==> src/rtl/coin_accumulator_pkg.sv <==
// Shared types and constants for the coin accumulator: FSM states,
// legal one-hot step codes, hold-bit positions and default coin values.
package coin_pkg;

  typedef enum logic [1:0] {
    IDLE    = 2'd0,
    PRESSED = 2'd1,
    REPEAT  = 2'd2
  } state_t;

  localparam logic [3:0] STEP_U = 4'b0001;
  localparam logic [3:0] STEP_L = 4'b0010;
  localparam logic [3:0] STEP_R = 4'b0100;
  localparam logic [3:0] STEP_D = 4'b1000;

  localparam int HOLD_FREEZE = 0;
  localparam int HOLD_CLEAR  = 1;

  localparam int DEF_VAL_U = 1;
  localparam int DEF_VAL_L = 5;
  localparam int DEF_VAL_R = 10;
  localparam int DEF_VAL_D = 25;

endpackage

==> src/rtl/coin_accumulator_if.sv <==
// Button-code inputs and total/status outputs of the coin accumulator.
// The debouncer side is the master; the accumulator is the slave.
interface coin_accumulator_if #(
  parameter int TOTAL_W = 16
);
  logic [3:0]         step_option;
  logic [2:0]         hold_option;
  logic [TOTAL_W-1:0] total;
  logic               saturated;
  logic               add_pulse;
  logic               repeating;

  modport master (
    output step_option, hold_option,
    input  total, saturated, add_pulse, repeating
  );

  modport slave (
    input  step_option, hold_option,
    output total, saturated, add_pulse, repeating
  );
endinterface

==> src/rtl/coin_accumulator_repeat_timer.sv <==
// Press-and-hold timer: counts cycles while enabled and strobes o_expire
// when the selected terminal count (initial delay or repeat period) is hit.
// The owner is expected to clear the counter on every expiry.
module repeat_timer #(
  parameter int DELAY  = 50000000,
  parameter int PERIOD = 10000000,
  parameter int CNT_W  = $clog2(DELAY + 1)
) (
  input  logic clk,
  input  logic rst,
  input  logic i_clear,
  input  logic i_enable,
  input  logic i_sel_period,
  output logic o_expire
);

  localparam logic [CNT_W-1:0] DELAY_TC  = CNT_W'(DELAY - 1);
  localparam logic [CNT_W-1:0] PERIOD_TC = CNT_W'(PERIOD - 1);

  logic [CNT_W-1:0] r_count;
  logic [CNT_W-1:0] w_tc;

  assign w_tc     = i_sel_period ? PERIOD_TC : DELAY_TC;
  assign o_expire = i_enable && (r_count == w_tc);

  // Cycle counter: clear has priority over counting.
  always_ff @(posedge clk or posedge rst) begin
    if (rst) begin
      r_count <= '0;
    end else if (i_clear) begin
      r_count <= '0;
    end else if (i_enable) begin
      r_count <= r_count + 1'b1;
    end
  end

endmodule

==> src/rtl/coin_accumulator.sv <==
// Coin accumulator: turns debounced one-hot button codes into coin adds
// (press edge plus press-and-hold auto-repeat) on a saturating total,
// with clear/freeze hold controls taking priority over button activity.
module coin_accumulator
  import coin_pkg::*;
#(
  parameter int TOTAL_W       = 16,
  parameter int MAX_TOTAL     = 9999,
  parameter int VAL_U         = DEF_VAL_U,
  parameter int VAL_L         = DEF_VAL_L,
  parameter int VAL_R         = DEF_VAL_R,
  parameter int VAL_D         = DEF_VAL_D,
  parameter int REPEAT_DELAY  = 50000000,
  parameter int REPEAT_PERIOD = 10000000,
  parameter int CNT_W         = $clog2(REPEAT_DELAY + 1)
) (
  input  logic              clk,
  input  logic              rst,
  coin_accumulator_if.slave bus
);

  localparam logic [TOTAL_W:0]   MAX_EXT = (TOTAL_W + 1)'(MAX_TOTAL);
  localparam logic [TOTAL_W-1:0] MAX_TOT = TOTAL_W'(MAX_TOTAL);

  state_t             r_state;
  logic [3:0]         r_step_prev;
  logic [TOTAL_W-1:0] r_total;
  logic               r_saturated;
  logic               r_add_pulse;
  logic               r_repeating;

  logic [3:0]         w_code;
  logic [TOTAL_W:0]   w_value;
  logic [TOTAL_W:0]   w_sum;
  logic               w_sat_hit;
  logic [TOTAL_W-1:0] w_total_add;
  logic               w_press;
  logic               w_hold_clear;
  logic               w_hold_freeze;
  logic               w_active;
  logic               w_expire;
  logic               w_tmr_clear;

  // Legalise the step code: anything but a single recognised bit is a release.
  always_comb begin
    w_code = 4'b0000;
    case (bus.step_option)
      STEP_U, STEP_L, STEP_R, STEP_D: w_code = bus.step_option;
      default:                        w_code = 4'b0000;
    endcase
  end

  // Coin value of the legalised code, sized for the widened adder.
  always_comb begin
    w_value = '0;
    case (w_code)
      STEP_U:  w_value = (TOTAL_W + 1)'(VAL_U);
      STEP_L:  w_value = (TOTAL_W + 1)'(VAL_L);
      STEP_R:  w_value = (TOTAL_W + 1)'(VAL_R);
      STEP_D:  w_value = (TOTAL_W + 1)'(VAL_D);
      default: w_value = '0;
    endcase
  end

  // Decode hold code by bit priority: clear beats freeze; bit 2 is ignored.
  always_comb begin
    w_hold_clear  = 1'b0;
    w_hold_freeze = 1'b0;
    casez (bus.hold_option)
      3'b?1?:  w_hold_clear  = 1'b1;
      3'b??1:  w_hold_freeze = 1'b1;
      default: begin
        w_hold_clear  = 1'b0;
        w_hold_freeze = 1'b0;
      end
    endcase
  end

  // The extra sum bit lets us detect overshoot without ever wrapping.
  assign w_sum       = {1'b0, r_total} + w_value;
  assign w_sat_hit   = (w_sum > MAX_EXT);
  assign w_total_add = w_sat_hit ? MAX_TOT : w_sum[TOTAL_W-1:0];

  assign w_press  = (w_code != 4'b0000) && (w_code != r_step_prev);
  assign w_active = (r_state != IDLE);

  // Restart the timer whenever the hold sequence is (re)started or abandoned.
  assign w_tmr_clear = w_hold_clear || w_hold_freeze || !w_active ||
                       (w_code == 4'b0000) || w_press || w_expire;

  repeat_timer #(
    .DELAY  (REPEAT_DELAY),
    .PERIOD (REPEAT_PERIOD),
    .CNT_W  (CNT_W)
  ) u_timer (
    .clk          (clk),
    .rst          (rst),
    .i_clear      (w_tmr_clear),
    .i_enable     (w_active),
    .i_sel_period (r_state == REPEAT),
    .o_expire     (w_expire)
  );

  // Control FSM with registered total, saturation flag and status strobes.
  always_ff @(posedge clk or posedge rst) begin
    if (rst) begin
      r_state     <= IDLE;
      r_step_prev <= 4'b0000;
      r_total     <= '0;
      r_saturated <= 1'b0;
      r_add_pulse <= 1'b0;
      r_repeating <= 1'b0;
    end else begin
      r_step_prev <= w_code;
      r_add_pulse <= 1'b0;
      if (w_hold_clear) begin
        r_total     <= '0;
        r_saturated <= 1'b0;
        r_state     <= IDLE;
        r_repeating <= 1'b0;
      end else if (w_hold_freeze) begin
        r_state     <= IDLE;
        r_repeating <= 1'b0;
      end else begin
        case (r_state)
          IDLE: begin
            if (w_press) begin
              r_total     <= w_total_add;
              r_saturated <= r_saturated | w_sat_hit;
              r_add_pulse <= 1'b1;
              r_state     <= PRESSED;
              r_repeating <= 1'b0;
            end
          end
          PRESSED, REPEAT: begin
            if (w_code == 4'b0000) begin
              r_state     <= IDLE;
              r_repeating <= 1'b0;
            end else if (w_press) begin
              // A fresh press outranks a coincident timer expiry.
              r_total     <= w_total_add;
              r_saturated <= r_saturated | w_sat_hit;
              r_add_pulse <= 1'b1;
              r_state     <= PRESSED;
              r_repeating <= 1'b0;
            end else if (w_expire) begin
              r_total     <= w_total_add;
              r_saturated <= r_saturated | w_sat_hit;
              r_add_pulse <= 1'b1;
              r_state     <= REPEAT;
              r_repeating <= 1'b1;
            end
          end
          default: begin
            r_state     <= IDLE;
            r_repeating <= 1'b0;
          end
        endcase
      end
    end
  end

  assign bus.total     = r_total;
  assign bus.saturated = r_saturated;
  assign bus.add_pulse = r_add_pulse;
  assign bus.repeating = r_repeating;

endmodule

==> src/flat_wrapper.sv <==
// flat-port wrapper written by rule: the top's interface ports become plain ports
module coin_accumulator_flat import coin_pkg::*;
#(
  parameter int TOTAL_W       = 16,
  parameter int MAX_TOTAL     = 9999,
  parameter int VAL_U         = DEF_VAL_U,
  parameter int VAL_L         = DEF_VAL_L,
  parameter int VAL_R         = DEF_VAL_R,
  parameter int VAL_D         = DEF_VAL_D,
  parameter int REPEAT_DELAY  = 50000000,
  parameter int REPEAT_PERIOD = 10000000,
  parameter int CNT_W         = $clog2(REPEAT_DELAY + 1)
)
  (clk, rst, bus_step_option, bus_hold_option, bus_total, bus_saturated, bus_add_pulse, bus_repeating);
  coin_accumulator_if #(.TOTAL_W(TOTAL_W)) bus_i ();
  input  logic clk;
  input  logic rst;
  input wire logic [$bits(bus_i.step_option)-1:0] bus_step_option;
  input wire logic [$bits(bus_i.hold_option)-1:0] bus_hold_option;
  output wire logic [$bits(bus_i.total)-1:0] bus_total;
  output wire logic [$bits(bus_i.saturated)-1:0] bus_saturated;
  output wire logic [$bits(bus_i.add_pulse)-1:0] bus_add_pulse;
  output wire logic [$bits(bus_i.repeating)-1:0] bus_repeating;
  assign bus_i.step_option = bus_step_option;
  assign bus_i.hold_option = bus_hold_option;
  assign bus_total = bus_i.total;
  assign bus_saturated = bus_i.saturated;
  assign bus_add_pulse = bus_i.add_pulse;
  assign bus_repeating = bus_i.repeating;
  coin_accumulator #(.TOTAL_W(TOTAL_W), .MAX_TOTAL(MAX_TOTAL), .VAL_U(VAL_U), .VAL_L(VAL_L), .VAL_R(VAL_R), .VAL_D(VAL_D), .REPEAT_DELAY(REPEAT_DELAY), .REPEAT_PERIOD(REPEAT_PERIOD), .CNT_W(CNT_W)) u_core (.clk(clk), .rst(rst), .bus(bus_i));
endmodule
==> config.mk <==
export PLATFORM = asap7
export DESIGN_NAME = coin_accumulator_flat
export DESIGN_NICKNAME = d
export VERILOG_FILES = /design/src/rtl/coin_accumulator_pkg.sv /design/src/rtl/coin_accumulator_if.sv /design/src/rtl/coin_accumulator_repeat_timer.sv /design/src/rtl/coin_accumulator.sv /design/src/flat_wrapper.sv
export SDC_FILE = /design/constraint.sdc
export NUM_CORES = 1
export LEC_CHECK = 0
export BUFFER_PORTS_ARGS = -buffer_cell BUFx2_ASAP7_75t_R
export CAP_MARGIN = 5
export CELL_PAD_IN_SITES_DETAIL_PLACEMENT = 0
export CELL_PAD_IN_SITES_GLOBAL_PLACEMENT = 1
export CORE_ASPECT_RATIO = 1.75
export CORE_MARGIN = 1
export CORE_UTILIZATION = 40
export CORNER = WC
export DETAILED_ROUTE_END_ITERATION = 16
export PLACE_DENSITY = 0.69
export SETUP_SLACK_MARGIN = 20.0
export SKIP_LAST_GASP = 1
export SYNTH_ARGS = -nofsm -noshare
export SYNTH_HDL_FRONTEND = slang
export SYNTH_SLANG_ARGS = --single-unit
==> constraint.sdc <==
# times in ps, capacitances in fF
create_clock -name clk -period 1270 [get_ports clk]
set_clock_uncertainty 15 [all_clocks]
set_input_delay 381 -clock clk [delete_from_list [all_inputs] [get_ports clk]]
set_output_delay 381 -clock clk [all_outputs]
set_load 5 [all_outputs]
== Word level (Yosys, flattened, before mapping) ==
Index checks and enable logic that the tools add are counted.

* Bits in registers: 51
* Input bits: 9
* Output and inout bits: 19

* $lt $le $gt $ge: 1
* $add $sub $neg: 2
* Reduce and logical (&&, ||, !) cells: 18
* Bitwise logic cells: 1
* Mux-type cells: 44
* Equal/unequal tests: 18

{| class="wikitable"
|+ Operators by type and width
! cell !! number
|-
| 2-to-1 mux 16 bit || 7
|-
| 2-to-1 mux 26 bit || 3
|-
| one-hot mux 16 bit (2 select lines) || 1
|-
| adder 26 x 1 -> 26 bit, second input constant || 1
|-
| equality test 26 bit || 1
|-
| 2-to-1 mux 1 bit || 21
|-
| one-hot mux 5 bit (4 select lines) || 1
|-
| adder 16 x 5 -> 17 bit || 1
|-
| greater-than comparator 17 x 14 -> 1 bit, second input constant || 1
|-
| 2-to-1 mux 2 bit || 6
|-
| equality test 4 x 1 -> 1 bit, second input constant || 2
|-
| equality test 4 x 2 -> 1 bit, second input constant || 2
|-
| equality test 4 x 3 -> 1 bit, second input constant || 2
|-
| equality test 4 bit, second input constant || 2
|-
| inequality test 4 x 1 -> 1 bit, second input constant || 2
|-
| inequality test 6 x 1 -> 1 bit, second input constant || 1
|-
| one-hot mux 1 bit (2 select lines) || 3
|-
| logical OR 1 bit || 5
|-
| AND reduction 5 bit || 1
|-
| zero test 4 bit || 1
|-
| 2-to-1 mux 4 bit || 1
|-
| inequality test 4 bit || 1
|-
| one-hot mux 2 bit (2 select lines) || 1
|-
| nonzero test 2 bit || 2
|-
| 14 further kinds || 15
|}

== Logic depth before layout (Yosys ltp) ==
* Word-level depth: 14
* Gate-level depth with buffers: 16

== By module ==
From an unflattened synthesis, not the netlist that was laid out.

* Cell total of the unflattened synthesis: 379
* Area total of the unflattened synthesis: 50.753 um2

{| class="wikitable"
|+ Modules (own cells, without submodules)
! module !! area each (um2) !! sequential area each (um2) !! cells an instance !! times used
|-
| coin_accumulator || 27.556 || 8.340 || 219 || 1
|-
| repeat_timer || 23.197 || 9.856 || 160 || 1
|}

== Worst setup path after synthesis ==
No wires, ideal clock.

* Kind: input-to-reg
* Start point: in bus_step_option[3]
* End point: reg u_core.r_total[5] (netlist: u_core.bus.total[5])
* Required time: 1242.7 ps
* Arrival: 1083.0 ps
* Path slack: 159.7 ps
* Cell stages on the path: 16
* Buffers on the path: 3
* Path through: BUFx2 XNOR2x2 AO21x1 NOR2x1 AND2x2 FAx1 AO221x1 OA211x2 BUFx2 OA21x2 OR3x1 AO211x2 AO31x2 BUFx2 OA211x2 AO21x1

* Word-level cells in the longest chain between the ends: 14
* Elaborated cells between the ends (all ways): 29
* Classes of those cells: 1 x add/sub; 1 x order compare; 12 x eq/ne; 10 x mux; 5 x reduce/logical

{| class="wikitable"
|+ RTL lines
! item !! RTL line !! text
|-
| start, declared || flat_wrapper.sv:18 || <nowiki>input wire logic [$bits(bus_i.step_option)-1:0] bus_step_option;</nowiki>
|-
| equality test 4 x 1 -> 1 bit (tied with other cells) || coin_accumulator.sv:47 || <nowiki>case (bus.step_option)</nowiki>
|-
| OR reduction 4 bit || coin_accumulator.sv:47 ||
|-
| 2-to-1 mux 4 bit (*) || coin_accumulator.sv:47 ||
|-
| equality test 4 bit (tied with other cells) || coin_accumulator.sv:56 || <nowiki>case (w_code)</nowiki>
|-
| one-hot mux 5 bit (4 select lines) || coin_accumulator.sv:56 ||
|-
| adder 16 x 5 -> 17 bit || coin_accumulator.sv:80 || <nowiki>assign w_sum = {1'b0, r_total} + w_value;</nowiki>
|-
| greater-than comparator 17 x 14 -> 1 bit || coin_accumulator.sv:81 || <nowiki>assign w_sat_hit = (w_sum > MAX_EXT);</nowiki>
|-
| 2-to-1 mux 16 bit || coin_accumulator.sv:82 || <nowiki>assign w_total_add = w_sat_hit ? MAX_TOT : w_sum[TOTAL_W-1:0];</nowiki>
|-
| 2-to-1 mux 16 bit || coin_accumulator.sv:146 || <nowiki>end else if (w_expire) begin</nowiki>
|-
| 2-to-1 mux 16 bit || coin_accumulator.sv:139 || <nowiki>end else if (w_press) begin</nowiki>
|-
| 2-to-1 mux 16 bit || coin_accumulator.sv:136 || <nowiki>if (w_code == 4'b0000) begin</nowiki>
|-
| one-hot mux 16 bit (2 select lines) || coin_accumulator.sv:125 || <nowiki>case (r_state)</nowiki>
|-
| 2-to-1 mux 16 bit || coin_accumulator.sv:121 || <nowiki>end else if (w_hold_freeze) begin</nowiki>
|-
| 2-to-1 mux 16 bit || coin_accumulator.sv:116 || <nowiki>if (w_hold_clear) begin</nowiki>
|-
| end signal, assigned || coin_accumulator.sv:128 || <nowiki>r_total <= w_total_add;</nowiki>
|-
| end signal, assigned || coin_accumulator.sv:141 || <nowiki>r_total <= w_total_add;</nowiki>
|-
| end signal, assigned || coin_accumulator.sv:147 || <nowiki>r_total <= w_total_add;</nowiki>
|-
| end, declared || coin_accumulator.sv:27 || <nowiki>logic [TOTAL_W-1:0] r_total;</nowiki>
|}

Every way passes the cells marked *; elsewhere a longest branch is shown, timed or not. The select of a mux whose other input is x is not followed.
A chain may end at the register's enable or synchronous reset.

== Worst setup path in the final report ==
* Start point: in bus_step_option[3]
* End point: reg u_core.r_total[6] (netlist: u_core.bus.total[6])

The elaborated chain is that of the path after synthesis.

==> results.py <==
metrics = {
    "synthesis": {
        "synth_commonest_cells": "DFFASRHQNx1, INVx1, AND3x1",
        "netlist.area_leader.share_pct": 38.35,
        "async_flop_share_pct": 100.0,
        "yosysSeqAreaShare_pct": 38.35,
        "synth-seq-cells": 48,
        "synth_top_area_cell": "DFFASRHQNx1",
        "synth_cell_type_count": 35,
        "synth_most_common_cell": "DFFASRHQNx1",
        "synth_area_leaders": "DFFASRHQNx1, AND3x1, XNOR2x2",
        "synthCells": 348,
        "avgSynthCellArea_um2": 0.1363,
        "yosys_warnings": 1,
        "yosys_most_used_dff": "DFFASRHQNx1",
        "synth_area_um2": 47.44,
    },
    "pwr": {
        "sequentialPowerShare_pct": 41.5,
        "leakage_nw": 536.9,
        "swShare_pct": 39.44,
        "pwr-share-clk_pct": 32.7,
        "switchingPower_mw": 0.02108,
        "powerDensity_nw_per_um2": 1000,
        "peakVddDrop_uv": 446.4,
        "power_frac_comb_pct": 25.9,
        "p_int_mw": 0.03183,
        "power_mw": 0.05345,
    },
    "route": {
        "vias_per_cell": 6.472,
        "drt_first_iter_violations": 51,
        "dr.pass1.iters": 4,
        "drtAntennaViolNets": 0,
        "drcViolationCount": 0,
        "wl_per_cell_um": 1.832,
        "totalWireLength_um": 936,
        "vias": 3307,
    },
    "finish": {
        "postLayoutCoreUtil_pct": 45.81,
        "nFillCells": 673,
        "drive_gt1_share_pct": 27.65,
        "fin_cells": 511,
        "final_net_count": 415,
        "stdcell_area_um2": 53.45,
        "final-seq-area_um2": 18.20,
        "multiInputGateArea_um2": 26.04,
        "diodes": 0,
        "area_growth_pct": 12.66,
    },
    "cts": {
        "clk_latency_ps": 85,
        "cts_sinks": 48,
        "ctsHoldBuffers": 0,
        "htree_levels": 2,
        "cts_max_path_buffers": 2,
        "cts_buffers": 5,
        "cts_root_buf": "BUFx4",
        "clk_pin_slew_worst_paths_ps": 43,
        "post-cts-setup-buffers": 0,
        "ctsResizeCount": 0,
        "cts_tree": "done",
    },
    "grt": {
        "grt-ovfl-total": 0,
        "grt_use_total_pct": 7.148,
        "grtUsagem3_pct": 17.67,
        "use_m2_pct": 12.88,
        "grt_pass1_wl_um": 1503,
        "grtUsagem4_pct": 1.476,
        "grt_start_max_net_pins": 30,
        "grt_pass1_vias": 3116,
        "busiest_layer": "M3",
    },
    "worst_setup_path": {
        "critPathMaxStageDelay_ps": 84,
        "crit_buf_inv": 1,
        "critPathArrivalTime_ps": 1067,
        "critPathMostFrequentCell": "NOR2x1",
        "worstPathCellList": "BUFx2 -> XNOR2x2 -> AO21x1 -> NOR2x1 -> AND2x2 -> FAx1 -> AO221x1 -> OA211x2 -> NOR2x1 -> OR5x1 -> OAI21x1 -> AO31x2 -> NAND2x1 -> OAI22x1",
        "slowest_stage": "AO31x2",
        "cp_top_family": "compound AO/OA/AOI/OAI gates",
        "cp.required_ps": 1306,
        "worstSetupStartpointType": "input port",
        "crit_type": "input port to flop",
        "worst_setup_path_end_kind": "flop",
        "cp_max_fo": 13,
    },
    "place": {
        "place_area_um2": 52.79,
        "dpl.hpwl_um": 741.2,
        "place_congestion": 0.5430,
        "place.port_buffers": 24,
        "dp.cells": 504,
    },
    "sta": {
        "hold_violations": 0,
        "setup_viol": 0,
        "fin_crit_ps": 1031,
        "maxSlewHeadroom_pct": 39.08,
        "fin_tns_setup_ps": 0,
        "fin_crit_sh_pct": 81.14,
        "slew_viol_final": 0,
        "fmax_mhz": 970.4,
        "rsz0062_at_grt": "false",
        "worst_pin_slew_ps": 195.0,
    },
    "floorplan": {
        "die_area_um2": 167.9,
        "ios": 28,
        "core_area_um2": 116.7,
        "die_h_um": 16.41,
        "initial_core_util_pct": 40.66,
        "fp.dieW_um": 10.23,
        "num_rows": 53,
    },
    "run": {
        "max-cap-violations": 0,
    },
    "hold_path": {
        "holdCritPathClass": "flop to flop",
    },
    "status": {
        "status": "complete, no violations",
    },
}
[worst register-to-register path, stage delays in order, from the launching register on]
cell,delay (ps)
DFFASRHQNx1,123
OR5x1,95
OR4x1,82
OR3x1,70
OR4x1,85
OR4x1,79
OR2x2,49
OR5x1,89
OR2x2,47
XOR2x2,49
AND2x2,28
[flip-flops by register name, summed over array words and instances (netlist names)]
signal	cells
u_core.bus.add_pulse	1
u_core.bus.saturated	1
u_core.bus.total	14
u_core.r_state	2
u_core.r_step_prev	4
u_core.u_timer.r_count	26
[cells in the final DEF, fill, tap and decap left out, types with 6 or more instances in the layout]
cell,instances
NOR2x1,13
INVx1,32
NAND2x1,22
AND2x2,14
OA211x2,8
BUFx2,25
AND4x1,6
XNOR2x2,16
OA21x2,9
TIEHIx1,48
AND3x1,30
OR3x1,16
OAI22x1,6
OR5x1,6
OR2x2,20
DFFASRHQNx1,48
OAI21x1,9
AO21x1,19
OR4x1,16
[stage by stage]
step,hold slack [ps],setup slack (ps)
5_1_grt,82.20,220.5
2_1_floorplan,72.90,159.7
4_1_cts,79.07,244.1
3_3_place_gp,80.35,151.9
6_report,79.44,239.5
3_5_place_dp,79.56,150.6
[metal layers]
layer  up-vias  routed length (µm)
M1        1272                   -
M2        1889                 303
M3         129                 564
M4          17                  47
M5           0                  21
M6           0                   0
M7           -                   0
[final timing paths]
check                                                          from                                    to  slack [ps]  cells past startpoint
worst max-delay path                             bus_step_option[3]       u_core.bus.total[6]$_DFFE_PP0P_         239                     14
worst min-delay path               u_core.bus.total[13]$_DFFE_PP0P_      u_core.bus.total[13]$_DFFE_PP0P_          79                      1
worst max register to register  u_core.u_timer.r_count[0]$_DFF_PP0_  u_core.u_timer.r_count[25]$_DFF_PP0_         433                     10
worst min register to register     u_core.bus.total[13]$_DFFE_PP0P_      u_core.bus.total[13]$_DFFE_PP0P_          79                      1
max in group asynchronous                                       rst  u_core.u_timer.r_count[21]$_DFF_PP0_         761                      3
min in group asynchronous                                       rst       u_core.bus.total[7]$_DFFE_PP0P_         303                      2
[cell type report]
| class | instances | area share [%] |
|---|---|---|
| clock buffers | 5 | 0.9547 |
| clock inverters | 2 | 0.2728 |
| well taps | 106 | 5.783 |
| tie cells | 50 | 4.092 |
| inverters | 33 | 2.728 |
| repair buffers | 25 | 3.410 |
| flip-flops and latches | 48 | 34.04 |
| multi-input cells | 242 | 48.72 |
[cell families after synthesis]
family | count (synthesis) | synth area share [%]
compound gates | 70 | 18.04
xor+xnor | 21 | 7.099
fa+ha+maj | 1 | 0.4302
buf+inv | 56 | 6.577
flops | 48 | 38.35
other cells | 2 | 0.1844
simple gates | 150 | 29.32
[power by group through the flow]
stage / combinational (mW) / sequential, mW / clock [mW]
2_1_floorplan: 0.0124 / 0.0222 / 0
6_report: 0.0138 / 0.0222 / 0.0175
5_1_grt: 0.0145 / 0.0222 / 0.0188
4_1_cts: 0.0139 / 0.0221 / 0.0181
3_3_place_gp: 0.0138 / 0.0228 / 0
3_5_place_dp: 0.0139 / 0.0228 / 0
No activity file was read; power rests on OpenSTA's default activity.
